$ cat config.mk
export PLATFORM = ihp-sg13g2
export DESIGN_NAME = load_store_unit_flat
export DESIGN_NICKNAME = d
export VERILOG_FILES = /design/src/rtl/load_store_unit_if.sv /design/src/rtl/load_store_unit.sv /design/src/flat_wrapper.sv
export SDC_FILE = /design/constraint.sdc
export NUM_CORES = 1
export LEC_CHECK = 0
export ABC_AREA = 1
export BUFFER_PORTS_ARGS = -buffer_cell sg13g2_buf_2
export CAP_MARGIN = 25
export CELL_PAD_IN_SITES_DETAIL_PLACEMENT = 1
export CELL_PAD_IN_SITES_GLOBAL_PLACEMENT = 2
export CORE_MARGIN = 18
export CORE_UTILIZATION = 33
export CTS_CLUSTER_SIZE = 4
export DETAILED_ROUTE_END_ITERATION = 16
export HOLD_SLACK_MARGIN = 0.12
export PLACE_DENSITY = 0.8
export SYNTH_ARGS = -nofsm -noshare
export SYNTH_HDL_FRONTEND = slang
export SYNTH_SLANG_ARGS = --single-unit
$ cat constraint.sdc
create_clock -name clk -period 3.9 [get_ports clk]
set_input_delay 0.585 -clock clk [delete_from_list [all_inputs] [get_ports clk]]
set_output_delay 0.585 -clock clk [all_outputs]
set_load 0.05 [all_outputs]
$ cat src/rtl/load_store_unit_if.sv
// rtl/load_store_unit_if.sv - request, response and data-memory signals of the load/store unit
interface load_store_unit_if #(
   parameter int size = 32
);
   logic            req_valid;
   logic            req_ready;
   logic            req_store;
   logic [1:0]      req_size;
   logic            req_unsigned;
   logic [size-1:0] req_base;
   logic [size-1:0] req_offset;
   logic [size-1:0] req_wdata;
   logic            resp_valid;
   logic [size-1:0] resp_rdata;
   logic            resp_fault;
   logic [size-1:0] mem_address;
   logic            mem_read;
   logic            mem_write;
   logic [size-1:0] mem_write_data;
   logic [size-1:0] mem_read_data;

   modport slave (
      input  req_valid, req_store, req_size, req_unsigned, req_base, req_offset, req_wdata,
      input  mem_read_data,
      output req_ready, resp_valid, resp_rdata, resp_fault,
      output mem_address, mem_read, mem_write, mem_write_data
   );

   modport master (
      output req_valid, req_store, req_size, req_unsigned, req_base, req_offset, req_wdata,
      output mem_read_data,
      input  req_ready, resp_valid, resp_rdata, resp_fault,
      input  mem_address, mem_read, mem_write, mem_write_data
   );
endinterface

$ cat src/rtl/load_store_unit.sv
// rtl/load_store_unit.sv - load/store unit with sub-word read-modify-write in front of word memory
module load_store_unit #(
   parameter int size    = 32,
   parameter int MemSize = 1024
) (
   input  logic               clk,
   input  logic               reset,
   load_store_unit_if.slave   bus
);
   typedef enum logic [1:0] {IDLE, ACCESS, WRITE, RESP} state_t;

   state_t          state_q;
   logic [1:0]      ea_lo_q;
   logic [1:0]      size_q;
   logic            store_q;
   logic            unsigned_q;
   logic [15:0]     wdata_q;
   logic [size-1:0] mem_address_q;
   logic            mem_read_q;
   logic            mem_write_q;
   logic [size-1:0] mem_write_data_q;
   logic            resp_valid_q;
   logic [size-1:0] resp_rdata_q;
   logic            resp_fault_q;

   logic [size-1:0] ea_d;
   logic            fault_d;
   logic            word_store_d;
   logic [4:0]      sh_byte_d;
   logic [4:0]      sh_half_d;
   logic [size-1:0] rbyte_d;
   logic [size-1:0] rhalf_d;
   logic [size-1:0] load_d;
   logic [size-1:0] mask_d;
   logic [size-1:0] lane_d;
   logic [size-1:0] merge_d;

   assign ea_d         = bus.req_base + bus.req_offset;
   assign word_store_d = bus.req_store && (bus.req_size == 2'b10);

   always_comb begin
      fault_d = 1'b0;
      if (bus.req_size == 2'b11)
         fault_d = 1'b1;
      if ((bus.req_size == 2'b01) && ea_d[0])
         fault_d = 1'b1;
      if ((bus.req_size == 2'b10) && (ea_d[1:0] != 2'b00))
         fault_d = 1'b1;
      if ({2'b00, ea_d[size-1:2]} >= size'(MemSize))
         fault_d = 1'b1;
   end

   // Lane selection uses the latched low address bits of the accepted request.
   assign sh_byte_d = {ea_lo_q, 3'b000};
   assign sh_half_d = {ea_lo_q[1], 4'b0000};
   assign rbyte_d   = bus.mem_read_data >> sh_byte_d;
   assign rhalf_d   = bus.mem_read_data >> sh_half_d;

   always_comb begin
      load_d = bus.mem_read_data;
      case (size_q)
         2'b00:   load_d = unsigned_q ? {{(size-8){1'b0}}, rbyte_d[7:0]}
                                      : {{(size-8){rbyte_d[7]}}, rbyte_d[7:0]};
         2'b01:   load_d = unsigned_q ? {{(size-16){1'b0}}, rhalf_d[15:0]}
                                      : {{(size-16){rhalf_d[15]}}, rhalf_d[15:0]};
         default: load_d = bus.mem_read_data;
      endcase
   end

   assign mask_d  = (size_q == 2'b00) ? (size'(8'hFF) << sh_byte_d) : (size'(16'hFFFF) << sh_half_d);
   assign lane_d  = (size_q == 2'b00) ? ({{(size-8){1'b0}}, wdata_q[7:0]} << sh_byte_d)
                                      : ({{(size-16){1'b0}}, wdata_q} << sh_half_d);
   assign merge_d = (bus.mem_read_data & ~mask_d) | lane_d;

   always_ff @(posedge clk or posedge reset) begin
      if (reset) begin
         state_q          <= IDLE;
         ea_lo_q          <= '0;
         size_q           <= '0;
         store_q          <= 1'b0;
         unsigned_q       <= 1'b0;
         wdata_q          <= '0;
         mem_address_q    <= '0;
         mem_read_q       <= 1'b0;
         mem_write_q      <= 1'b0;
         mem_write_data_q <= '0;
         resp_valid_q     <= 1'b0;
         resp_rdata_q     <= '0;
         resp_fault_q     <= 1'b0;
      end else begin
         case (state_q)
            IDLE: begin
               if (bus.req_valid) begin
                  ea_lo_q    <= ea_d[1:0];
                  size_q     <= bus.req_size;
                  store_q    <= bus.req_store;
                  unsigned_q <= bus.req_unsigned;
                  wdata_q    <= bus.req_wdata[15:0];
                  if (fault_d) begin
                     state_q      <= RESP;
                     resp_valid_q <= 1'b1;
                     resp_fault_q <= 1'b1;
                     resp_rdata_q <= '0;
                  end else begin
                     state_q          <= ACCESS;
                     mem_address_q    <= {2'b00, ea_d[size-1:2]};
                     mem_read_q       <= 1'b1;
                     mem_write_q      <= word_store_d;
                     mem_write_data_q <= word_store_d ? bus.req_wdata : '0;
                  end
               end
            end
            ACCESS: begin
               if (store_q && (size_q != 2'b10)) begin
                  // Old word is merged straight into the write-data register.
                  state_q          <= WRITE;
                  mem_read_q       <= 1'b0;
                  mem_write_q      <= 1'b1;
                  mem_write_data_q <= merge_d;
               end else begin
                  state_q          <= RESP;
                  mem_address_q    <= '0;
                  mem_read_q       <= 1'b0;
                  mem_write_q      <= 1'b0;
                  mem_write_data_q <= '0;
                  resp_valid_q     <= 1'b1;
                  resp_fault_q     <= 1'b0;
                  resp_rdata_q     <= store_q ? '0 : load_d;
               end
            end
            WRITE: begin
               state_q          <= RESP;
               mem_address_q    <= '0;
               mem_write_q      <= 1'b0;
               mem_write_data_q <= '0;
               resp_valid_q     <= 1'b1;
               resp_fault_q     <= 1'b0;
               resp_rdata_q     <= '0;
            end
            RESP: begin
               state_q      <= IDLE;
               resp_valid_q <= 1'b0;
            end
            default: state_q <= IDLE;
         endcase
      end
   end

   assign bus.req_ready      = (state_q == IDLE) && !reset;
   assign bus.resp_valid     = resp_valid_q;
   assign bus.resp_rdata     = resp_rdata_q;
   assign bus.resp_fault     = resp_fault_q;
   assign bus.mem_address    = mem_address_q;
   assign bus.mem_read       = mem_read_q;
   assign bus.mem_write      = mem_write_q;
   assign bus.mem_write_data = mem_write_data_q;
endmodule

$ cat src/flat_wrapper.sv
// flat-port wrapper written by rule: the top's interface ports become plain ports
module load_store_unit_flat 
#(
   parameter int size    = 32,
   parameter int MemSize = 1024
)
  (clk, reset, bus_req_valid, bus_req_store, bus_req_size, bus_req_unsigned, bus_req_base, bus_req_offset, bus_req_wdata, bus_mem_read_data, bus_req_ready, bus_resp_valid, bus_resp_rdata, bus_resp_fault, bus_mem_address, bus_mem_read, bus_mem_write, bus_mem_write_data);
  load_store_unit_if #(.size(size)) bus_i ();
  input  logic clk;
  input  logic reset;
  input wire logic [$bits(bus_i.req_valid)-1:0] bus_req_valid;
  input wire logic [$bits(bus_i.req_store)-1:0] bus_req_store;
  input wire logic [$bits(bus_i.req_size)-1:0] bus_req_size;
  input wire logic [$bits(bus_i.req_unsigned)-1:0] bus_req_unsigned;
  input wire logic [$bits(bus_i.req_base)-1:0] bus_req_base;
  input wire logic [$bits(bus_i.req_offset)-1:0] bus_req_offset;
  input wire logic [$bits(bus_i.req_wdata)-1:0] bus_req_wdata;
  input wire logic [$bits(bus_i.mem_read_data)-1:0] bus_mem_read_data;
  output wire logic [$bits(bus_i.req_ready)-1:0] bus_req_ready;
  output wire logic [$bits(bus_i.resp_valid)-1:0] bus_resp_valid;
  output wire logic [$bits(bus_i.resp_rdata)-1:0] bus_resp_rdata;
  output wire logic [$bits(bus_i.resp_fault)-1:0] bus_resp_fault;
  output wire logic [$bits(bus_i.mem_address)-1:0] bus_mem_address;
  output wire logic [$bits(bus_i.mem_read)-1:0] bus_mem_read;
  output wire logic [$bits(bus_i.mem_write)-1:0] bus_mem_write;
  output wire logic [$bits(bus_i.mem_write_data)-1:0] bus_mem_write_data;
  assign bus_i.req_valid = bus_req_valid;
  assign bus_i.req_store = bus_req_store;
  assign bus_i.req_size = bus_req_size;
  assign bus_i.req_unsigned = bus_req_unsigned;
  assign bus_i.req_base = bus_req_base;
  assign bus_i.req_offset = bus_req_offset;
  assign bus_i.req_wdata = bus_req_wdata;
  assign bus_i.mem_read_data = bus_mem_read_data;
  assign bus_req_ready = bus_i.req_ready;
  assign bus_resp_valid = bus_i.resp_valid;
  assign bus_resp_rdata = bus_i.resp_rdata;
  assign bus_resp_fault = bus_i.resp_fault;
  assign bus_mem_address = bus_i.mem_address;
  assign bus_mem_read = bus_i.mem_read;
  assign bus_mem_write = bus_i.mem_write;
  assign bus_mem_write_data = bus_i.mem_write_data;
  load_store_unit #(.size(size), .MemSize(MemSize)) u_core (.clk(clk), .reset(reset), .bus(bus_i));
endmodule
# --- Word level (Yosys, flattened, before mapping) ---
# Index checks and enable logic that the tools add are counted.
# Widths: inputs -> output; s select.
totals:
  in_bits: 135
  output_inout_bits: 101
  reg_bits: 124
  wordCells: 93
classes:
  n_reduce_logical: 17
  add_sub_neg: 1
  magnitude_cmp: 1
  bitwise: 3
  eq_ne: 12
  muxes: 40
  n_shift: 6
ops:
  columns: ["op", "count"]
  rows:
  - ["$mux 32", 15]
  - ["$pmux 32 s3", 3]
  - ["$pmux 32 s2", 1]
  - ["$add 32x32->32", 1]
  - ["$and 32x32->32", 1]
  - ["$not 32->32", 1]
  - ["$or 32x32->32", 1]
  - ["$shl 16x5->32", 1]
  - ["$shl 16x5->32 const A", 1]
  - ["$shl 8x5->32", 1]
  - ["$shl 8x5->32 const A", 1]
  - ["$shr 32x5->16", 1]
  - ["$shr 32x5->8", 1]
  - ["$ge 30x11->1 const B", 1]
  - ["$mux 1", 14]
  - ["$reduce_and 3->1", 3]
  - ["$eq 2x2->1 const B", 4]
  - ["$ne 2x2->1 const B", 4]
  - ["$pmux 2 s4", 1]
  - ["$reduce_and 4->1", 2]
  - ["$eq 2x1->1 const B", 3]
  - ["$pmux 1 s3", 2]
  - ["$logic_and 1x1->1", 5]
  - ["$logic_not 2->1", 2]
  - ["other kinds (8)", 10]

# --- Longest topological paths before layout ---
# Gate-level depths: netlist of run 1.
logic_depth:
  word_depth: 8
  ltp_mapped: 41
  ltp_nobuf: 39

# --- Worst setup path after synthesis of run 1 ---
# Ideal clock, no wire load.
synth_path:
  path_type: "input-to-reg"
  start: "input port bus_req_base[0]"
  end: "register u_core.mem_write_data_q[24] (netlist: u_core.bus.mem_write_data[24])"
  setup_ns: 0.128
  required_ns: 3.772
  path_buffers: 2
  arrival_ns: 2.966
  slack_ns: 0.807
  cell_stages: 35
  path_cell_list: "nand2_2 -> o21ai_1 -> nand2_2 -> nand3_1 -> nand3_1 -> nand2_2 -> nand3_1 -> nand2_2 -> nand3_1 -> nand2_2 -> nand2_2 -> nand2_2 -> nand2_2 -> nand2_2 -> nand2_2 -> nand2_2 -> nand2_2 -> nand2_2 -> nand2_2 -> nand2_2 -> xor2_1 -> nand4_1 -> nor2_2 -> nand2_2 -> nor2_2 -> nand3_1 -> nor3_1 -> nand2_2 -> nor2b_2 -> nand2_2 -> nand2_2 -> nand2_2 -> buf_16 -> buf_16 -> o21ai_1"
synth_via:
  elab_chain_cells: 7
  elab_cells_between_ends: 10
  cone_classes: "add/sub: 1; order compare: 1; eq/ne: 1; mux: 3; reduce/logical: 4"
synth_lines:
  columns: ["element", "line_no", "rtl"]
  rows:
  - ["start: declaration", "flat_wrapper.sv:15", "input wire logic [$bits(bus_i.req_base)-1:0] bus_req_base;"]
  - ["$add 32x32->32 *", "load_store_unit.sv:38", "assign ea_d = bus.req_base + bus.req_offset;"]
  - ["branches (longest 3 deep; another with $ge 30x11->1)", null, null]
  - ["$mux 1 *", "load_store_unit.sv:49", "if ({2'b00, ea_d[size-1:2]} >= size'(MemSize))"]
  - ["$ne 2x2->1 (no line) *", null, null]
  - ["$reduce_and 3->1 (no line) *", null, null]
  - ["end signal: assignment", "load_store_unit.sv:109", "mem_write_data_q <= word_store_d ? bus.req_wdata : '0;"]
  - ["end signal: assignment", "load_store_unit.sv:119", "mem_write_data_q <= merge_d;"]
  - ["end: declaration", "load_store_unit.sv:21", "logic [size-1:0] mem_write_data_q;"]
# Every way passes the cells marked *.
# A chain may end at the register's enable or synchronous reset.

# --- Worst setup path in the final report of run 1 ---
layout_path:
  start: "input port bus_req_base[0]"
  end: "register u_core.mem_write_data_q[17] (netlist: u_core.bus.mem_write_data[17])"
# The elaborated chain is that of the path after synthesis.

==> run_results.csv, run 1 <==
group,metric,value,unit
flow_run,drv_cap,0,
global_routing,antenna_found_initial,0,
min_path,whs_endpoint,"u_core.bus.mem_address[16]",
die,fp.dieH,244,um
cts,postCtsHoldBufs,0,
cts,path_clk_slew,20,ps
die,core,0.0424,sq mm
die,die_x,244,um
final_layout,nets,1504,
run_status,violations,"fanout limit",
global_routing,grt.overflow.total,0,
setup_path,rrSetupSlack,1730,ps
route,drc,0,
power_and_ir_drop,swShare,35.2,%
power_and_ir_drop,p_per_area,362,mW/mm^2
cts,cts_setup_buffers,0,
power_and_ir_drop,p_leak,1520,nW
synthesis,ys_seq_area_share,41.8,%
final_layout,area_growth,24.6,%
power_and_ir_drop,power,6.45,mW
die,rows,54,
sta,fmax,304,MHz
placement,portBuffers,233,
final_layout,stdcell_count,1373,
min_path,min_path_cells,1,
synthesis,ys_ff_latch,122,
sta,fin_skew,9.71,ps
synthesis,synth_area_leaders,"dfrbpq_1 (42%), nand2_1 (10%), nand2_2 (7.9%), o21ai_1 (5.7%), inv_1 (5.3%)",
cts,cts_inserted_buffers,49,
die,tapCellCount,0,
die,io_pins,236,
min_path,min_from,"u_core.bus.mem_address[16]",
placement,dp_hpwl,33.0,mm
route,first_pass_iters,4,
sta,period_share,84.4,%
route,detail_route.wl_per_cell,28.5,um
setup_path,ff2ff_path_depth,7,
run_status,status,"finished with violations",
final_layout,finalInstanceArea,0.0178,sq mm
global_routing,track_usage,8.58,%
sta,worst_pin_slew,984,ps
synthesis,yosys.area.top_type,"dfrbpq_1",
route,avgViaCountPerCell,5.54,
setup_path,worstPathMaxFanout,8,
placement,place_area,0.0163,sq mm
synthesis,ys.warnings.count,1,
setup_path,start_kind,"primary input",
route,wl_metal3,17.7,mm
final_layout,drive_above_1_share,29.8,%
synthesis,synthCells,1048,
synthesis,synth.top_cell.area_share,41.8,%
setup_path,crit_top_cell,"nand2_2",
route,metal4WireLength,818,um
cts,tritoncts,"done",
global_routing,grt_pass1_vias,8326,
power_and_ir_drop,clkPwrFrac,26.5,%
setup_path,r2r-end,"u_core.bus.mem_write_data[8]",
placement,gp_congestion,0.556,
final_layout,n_antenna_cell,0,
synthesis,synthMostInstantiatedCell,"nand2_1",
route,drt_iter0_drc,296,
placement,dpl.cell_count,1318,
global_routing,grt_max_degree,17,
setup_path,critPathCaptureType,"flop",
cts,cts_root_buf,"buf_8",
setup_path,cp_slowest_cell,"o21ai_1",
synthesis,netlist_top_cells_count,"nand2_1 (200), inv_1 (138), dfrbpq_1 (122)",
synthesis,mappedNetlistArea,0.0143,sq mm
setup_path,critPathKind,"primary input to flop",
route,drt_wl_total,39.2,mm
sta,relSlewSlack,60.7,%
sta,setup_viol,0,
setup_path,slowest_delay,170,ps
route,antenna_left,0,
synthesis,ys_types,33,
route,vias,7613,
synthesis,yosys_most_used_dff,"dfrbpq_1",
route,metal2_length,20.7,mm
cts,htreeDepth,5,
global_routing,grt_pass1_wl,58.1,mm
cts,clockBufferDepth,3,
power_and_ir_drop,vdd_drop_max,10.1,mV
cts,cts.sinks,122,
sta,post-route-min-period,3290,ps
power_and_ir_drop,intPower,4.18,mW
min_path,hold_path_class,"flop to flop",
sta,rsz0062_at_grt,"no",
sta,slew_violations,0,
power_and_ir_drop,p_sw,2.27,mW
power_and_ir_drop,p_seq_share,37.9,%
cts,ctsResizeCount,0,
sta,finalSetupTns,0,ps
synthesis,synth.avg_cell_area,13.6,sq um
sta,drv_fanout,1,
setup_path,required,4120,ps
cts,clk_latency,370,ps
setup_path,critPathArrivalTime,3510,ps
sta,final_hold_viol_count,0,
die,start_util,33.7,%
die,dieArea,0.0596,sq mm
power_and_ir_drop,pwr-share-comb,35.6,%
sta,fin_hold_ws,271,ps
setup_path,rr_startpoint,"u_core.state_q[1]",
route,routed.top_layer,"Metal5",
-- cells in the final DEF, fill, tap and decap left out --
master    count
a21o_1        3
a21oi_1      59
a221oi_1      1
a22oi_1      56
and2_1        4
and3_1        1
buf_1        70
buf_16       16
buf_2       239
buf_4         5
buf_8        33
dfrbpq_1    122
inv_1       144
mux2_1        8
nand2_1     200
nand2_2     104
nand2b_1     10
nand2b_2      6
nand3_1      50
nand3b_1      1
nand4_1       1
nor2_1       71
nor2_2        4
nor2b_1      31
nor2b_2       1
nor3_1        7
nor4_1        1
o21ai_1      90
or2_1        11
or2_2         1
tielo         2
xnor2_1      10
xor2_1       11
-- power groups by stage --
stage	logic, mW	clock network (mW)	registers, mW
detailed placement	2.31	0	2.46
finish	2.30	1.71	2.44
global route	2.52	1.79	2.48
floorplan	1.41	0	2.88
global placement	2.28	0	2.45
CTS	2.32	1.72	2.45
-- kinds of logic after synthesis --
group                     share of synthesized area, %
AOI/OAI and AO/OA                                 14.1
buffers and inverters                             10.7
other                                           0.0508
muxes                                             1.02
xor gates and xnor gates                          2.13
and+or+nand+nor                                   30.3
DFF                                               41.8
-- registers in the layout (all words and copies together), names as in the netlist --
| name | count |
|---|---|
| u_core.ea_lo_q | 2 |
| u_core.wdata_q | 16 |
| u_core.bus.mem_read | 1 |
| u_core.state_q | 2 |
| u_core.bus.resp_fault | 1 |
| u_core.bus.resp_valid | 1 |
| u_core.bus.mem_write_data | 32 |
| u_core.store_q | 1 |
| u_core.unsigned_q | 1 |
| u_core.bus.mem_address | 30 |
| u_core.bus.resp_rdata | 32 |
| u_core.size_q | 2 |
| u_core.bus.mem_write | 1 |
-- how the worst max path moves through the flow --
stage               depth (start not counted)                             to  slack, ps             from
finish                                     38  u_core.bus.mem_write_data[17]        610  bus_req_base[0]
CTS                                        38  u_core.bus.mem_write_data[17]        540  bus_req_base[0]
global route                               32     u_core.bus.mem_address[12]        200  bus_req_base[0]
detailed placement                         37      u_core.bus.resp_rdata[18]        160  bus_req_base[0]
floorplan                                  35  u_core.bus.mem_write_data[24]        810  bus_req_base[0]
global placement                           38     u_core.bus.mem_address[29]        230  bus_req_base[0]
-- per-layer routing --
metal   vias up  track usage, %
Metal5        -               0
Metal4        2               0
Metal3       82            14.2
Metal2     3431            20.8
Metal1     4098               -
-- worst max-delay path, delay by kind of cell --
kind                   cells  cell delay (ps)
AND/OR/NAND/NOR           32             2180
buffers and inverters      3              340
AO/OA/AOI/OAI              2              290
XOR/XNOR                   1               90
-- through the flow --
step	util, %	setup slack, ps
after floorplan	-	807
final	42.0	610
after global routing	42.0	197
after global placement	38.4	231
after CTS	42.0	543
after detailed placement	38.4	161
-- cell type report --
class	count	area, sq um
Clock buffer	49	1500
Clock inverter	6	32.7
Fill cell	3118	24600
Inverter	138	751
Multi-Input combinational cell	742	6790
Sequential cell	122	5980
Tie cell	2	14.5
Timing Repair Buffer	314	2750
Note: power is estimated with default switching activity, not from simulation.
==> run 2: changes to the inputs <==
Clock period 3.9 ns to 3.2 ns, I/O delays scaled along.
==> run 2 against run 1 <==
Critical path depth up 4. Total power up 33%. Clock-buffer cell count unchanged. Critical endpoint is now u_core.bus.mem_address[2]. First-iteration DRC count up 8.4%. Register-to-register slack worse by 460 ps. Combinational power up 53%. Non-clock buffer count up 64. Critical path type unchanged. Worst setup slack worse by 930 ps. Global-route usage about the same. The run ends with fanout limit, setup timing unresolved.
==> run_results.csv, run 2 (same netlist as run 1, synthesis figures left out) <==
group,metric,value,unit
cts,postCtsHoldBufs,0,
route,drc,0,
sta,setup_viol,1,
min_path,hold_path_class,"flop to flop",
route,detail_route.wl_per_cell,28.4,um
final_layout,stdcell_count,1437,
min_path,min_path_cells,1,
sta,fmax,284,MHz
route,wl_metal3,17.9,mm
route,vias,7972,
cts,htreeDepth,5,
cts,clockBufferDepth,3,
setup_path,crit_top_cell,"buf_1",
flow_run,drv_cap,0,
route,drt_iter0_drc,321,
power_and_ir_drop,p_per_area,451,mW/mm^2
setup_path,critPathArrivalTime,3760,ps
setup_path,cp_slowest_cell,"o21ai_1",
sta,relSlewSlack,82.5,%
die,die_x,244,um
sta,drv_fanout,1,
route,antenna_left,0,
power_and_ir_drop,vdd_drop_max,15.0,mV
final_layout,finalInstanceArea,0.0190,sq mm
global_routing,grt_pass1_wl,58.0,mm
die,tapCellCount,0,
final_layout,nets,1568,
die,start_util,33.7,%
placement,dp_hpwl,33.1,mm
setup_path,ff2ff_path_depth,8,
cts,path_clk_slew,20,ps
route,drt_wl_total,40.8,mm
setup_path,required,3450,ps
sta,final_hold_viol_count,0,
sta,worst_slack,-318,ps
placement,gp_congestion,0.557,
global_routing,track_usage,8.55,%
cts,tritoncts,"done",
route,metal2_length,22.0,mm
setup_path,critPathCaptureType,"flop",
final_layout,layout_commonest_cell,"buf_2",
setup_path,worstPathMaxFanout,2,
route,avgViaCountPerCell,5.55,
die,rows,54,
global_routing,grt.overflow.total,0,
setup_path,slowest_delay,170,ps
setup_path,critPathKind,"primary input to flop",
sta,period_share,110,%
final_layout,n_antenna_cell,0,
final_layout,area_growth,33.2,%
global_routing,grt_pass1_vias,8376,
setup_path,start_kind,"primary input",
cts,clk_latency,370,ps
sta,finalSetupTns,-318,ps
sta,fin_skew,6.24,ps
final_layout,final_cell_mix,"buf_2 (232), nand2_1 (182), inv_1 (143)",
sta,worst_pin_slew,440,ps
die,io_pins,236,
placement,dpl.cell_count,1341,
route,metal4WireLength,846,um
placement,portBuffers,233,
placement,place_area,0.0166,sq mm
global_routing,antenna_found_initial,0,
die,fp.dieH,244,um
sta,slew_violations,0,
run_status,violations,"fanout limit, setup timing",
die,dieArea,0.0596,sq mm
power_and_ir_drop,p_leak,1460,nW
cts,cts_inserted_buffers,49,
sta,rsz0062_at_grt,"yes",
cts,cts_root_buf,"buf_8",
die,core,0.0424,sq mm
cts,cts.sinks,122,
run_status,status,"finished with violations",
route,first_pass_iters,4,
final_layout,drive_above_1_share,31.9,%
sta,post-route-min-period,3520,ps
global_routing,grt_max_degree,17,
## run 2: repair_timing
| item | in CTS | in global routing |
|---|---|---|
| setup buffers | 0 | 41 |
| endpoints found under the setup margin | 0 | 96 |
| gates resized for setup | 0 | 75 |
## run 2: power by group
part	total [mW]	internal (mW)	switching, mW
combinational	3.52	1.42	2.10
sequential	2.99	2.77	0.223
clock	2.08	1.48	0.594
total	8.59	5.67	2.92
## run 2: path summary, 6_finish.rpt
kind                                             from                       endpoint  slack (ps)
setup reg to reg                    u_core.state_q[1]  u_core.bus.mem_write_data[22]        1270
hold reg to reg            u_core.bus.mem_address[12]     u_core.bus.mem_address[12]         270
min in group asynchronous                       reset            u_core.bus.mem_read         500
hold / removal             u_core.bus.mem_address[12]     u_core.bus.mem_address[12]         270
setup / recovery                    bus_req_offset[0]      u_core.bus.mem_address[2]        -320
max in group asynchronous                       reset             u_core.wdata_q[12]        1900
## run 2: final cells by class
cell class / instances / area, sq um
clock inverter: 6 / 32.7
tie: 2 / 14.5
inverter: 138 / 757
clock buffer: 49 / 1500
timing repair buffer: 378 / 3860
sequential: 122 / 5980
multi-input combinational: 742 / 6900
fill: 3090 / 23400
## run 2: critical path, delay by kind of cell
family,cells,cell delay (ps)
buf+inv,34,2510
simple gates,6,480
compound gates,2,280
## run 2: routing by layer
metal | up-vias | part of all wire, % | global-route usage, %
Metal1 | 4241 | - | -
Metal2 | 3636 | 54 | 20.7
Metal3 | 95 | 44 | 14.0
Metal4 | 0 | 2.1 | 0.197
Metal5 | - | 0 | 0
## run 2: through the flow
stage | util [%] | total power [mW] | hold WS (ps) | worst slack, ps
final | 44.9 | 8.59 | 272 | -318
after global routing | 44.9 | 9.02 | 283 | -445
after CTS | 42.7 | 8.09 | 273 | 74.4
after detailed placement | 39.1 | 5.99 | 266 | -298
after global placement | 39.1 | 5.93 | 268 | -202
after floorplan | - | 5.23 | 279 | 212
==> run 3: changes to the inputs <==
Settings changed: GPL_TIMING_DRIVEN set to 0.
==> run 3 against run 2 <==
The run still ends with fanout limit, setup timing unresolved. Worst hold slack worse by 1.1 ps. Final cell count up 8.5%. Core utilization up 3.5 points. Critical path depth down 6. Sequential cell count unchanged. Global-route usage up 2.2 points. Critical path type unchanged.
==> run_results.csv, run 3 (same netlist as run 1, synthesis figures left out) <==
group,metric,value,unit
run_status,status,"finished with violations",
run_status,violations,"fanout limit, setup timing",
sta,fin_skew,9.08,ps
cts,cts.sinks,122,
die,io_pins,236,
power_and_ir_drop,vdd_drop_max,12.8,mV
cts,cts_root_buf,"buf_8",
sta,final_hold_viol_count,0,
final_layout,layout_commonest_cell,"buf_2",
route,drt_wl_total,47.8,mm
sta,fmax,286,MHz
route,detail_route.wl_per_cell,30.7,um
final_layout,n_antenna_cell,0,
route,metal4WireLength,1.56,mm
final_layout,drive_above_1_share,30.9,%
global_routing,grt_max_degree,17,
die,fp.dieH,244,um
global_routing,track_usage,10.8,%
sta,setup_viol,99,
cts,htreeDepth,5,
setup_path,worstPathMaxFanout,8,
setup_path,slowest_delay,160,ps
cts,postCtsHoldBufs,0,
placement,dpl.cell_count,1345,
setup_path,cp_slowest_cell,"o21ai_1",
sta,drv_fanout,1,
setup_path,path_buf_inv,7,
sta,worst_slack,-300,ps
setup_path,critPathArrivalTime,3720,ps
setup_path,crit_family,"simple AND/OR/NAND/NOR gates",
die,dieArea,0.0596,sq mm
final_layout,final_cell_mix,"buf_2 (236), buf_1 (217), nand2_1 (181)",
route,drt_iter0_drc,377,
cts,cts_inserted_buffers,49,
sta,post-route-min-period,3500,ps
power_and_ir_drop,power,9.35,mW
final_layout,nets,1690,
setup_path,start_kind,"primary input",
die,start_util,33.7,%
route,antenna_left,0,
global_routing,grt_pass1_wl,71.7,mm
route,drc,0,
sta,worst_pin_slew,415,ps
sta,period_share,109,%
sta,slew_violations,0,
final_layout,area_growth,43.6,%
route,vias,8754,
power_and_ir_drop,p_leak,1360,nW
setup_path,critPathCaptureType,"flop",
placement,pre_cts_ws,-1170,ps
route,wl_metal3,20.8,mm
final_layout,stdcell_count,1559,
sta,rsz0062_at_grt,"yes",
sta,relSlewSlack,83.4,%
die,tapCellCount,0,
placement,gp_congestion,0.549,
flow_run,drv_cap,0,
setup_path,required,3420,ps
global_routing,grt_pass1_vias,9680,
cts,tritoncts,"done",
die,core,0.0424,sq mm
power_and_ir_drop,p_per_area,455,mW/mm^2
setup_path,critPathKind,"primary input to flop",
placement,portBuffers,233,
route,metal2_length,25.5,mm
die,die_x,244,um
setup_path,crit_top_cell,"nand2_2",
global_routing,antenna_found_initial,0,
cts,clk_latency,370,ps
die,rows,54,
global_routing,grt.overflow.total,0,
route,first_pass_iters,4,
placement,dp_hpwl,35.5,mm
cts,path_clk_slew,20,ps
cts,clockBufferDepth,3,
route,avgViaCountPerCell,5.62,
min_path,hold_path_class,"flop to flop",
==> run 3: changes by cell type in the layout (fill, tap and decap cells not counted), moves of 2 or more <==
cell / change
buf_1: +103
buf_16: +16
buf_2: +4
buf_8: -2
==> run 3: what timing repair did <==
item	4_1_cts	5_1_grt
resized for setup	63	57
setup buffers	227	27
pin swaps	54	22
setup endpoints to repair	96	99
==> run 3: worst paths after layout <==
kind / from / end / slack [ps] / depth (start not counted)
min reg2reg: u_core.bus.mem_address[23] / u_core.bus.mem_address[23] / 270 / 1
min in group asynchronous: reset / u_core.bus.resp_rdata[29] / 600 / 3
max in group asynchronous: reset / u_core.bus.mem_address[25] / 1850 / 6
max: bus_req_base[0] / u_core.bus.mem_write_data[20] / -300 / 36
min: u_core.bus.mem_address[23] / u_core.bus.mem_address[23] / 270 / 1
max reg2reg: u_core.size_q[1] / u_core.bus.resp_rdata[17] / 1020 / 14
==> run 3: cell type report <==
cell class	instances	area, sq um
buffer	44	818
clock buffer	49	1500
clock inverter	6	32.7
fill	3087	21900
inverter	138	753
multi-input combinational	742	6920
sequential	122	5980
tie	2	14.5
timing repair buffer	456	4520
==> run 3: power breakdown <==
part	internal, mW	switching (mW)	total (mW)
logic	1.91	2.38	4.29
registers	2.77	0.205	2.97
clock network	1.49	0.601	2.09
==> run 3: layer usage <==
metal   share of wire (%)  GRT usage [%]  vias to the layer above
Metal1                  -              -                     4473
Metal2                 53           26.8                     4086
Metal3                 43           16.5                      195
Metal4                3.3          0.753                        0
Metal5                  0              0                        -
==> run 3: through the flow <==
step | hold WS [ps] | utilization, % | cell area, sq um | setup TNS, ps
after global placement | 265 | 38.7 | 16400 | -103930
final | 271 | 48.4 | 20500 | -20720
after CTS | 275 | 48.0 | 20400 | -1880
after floorplan | 279 | - | 14300 | 0
after global routing | 272 | 48.4 | 20500 | -45110
after detailed placement | 266 | 39.8 | 16900 | -73210
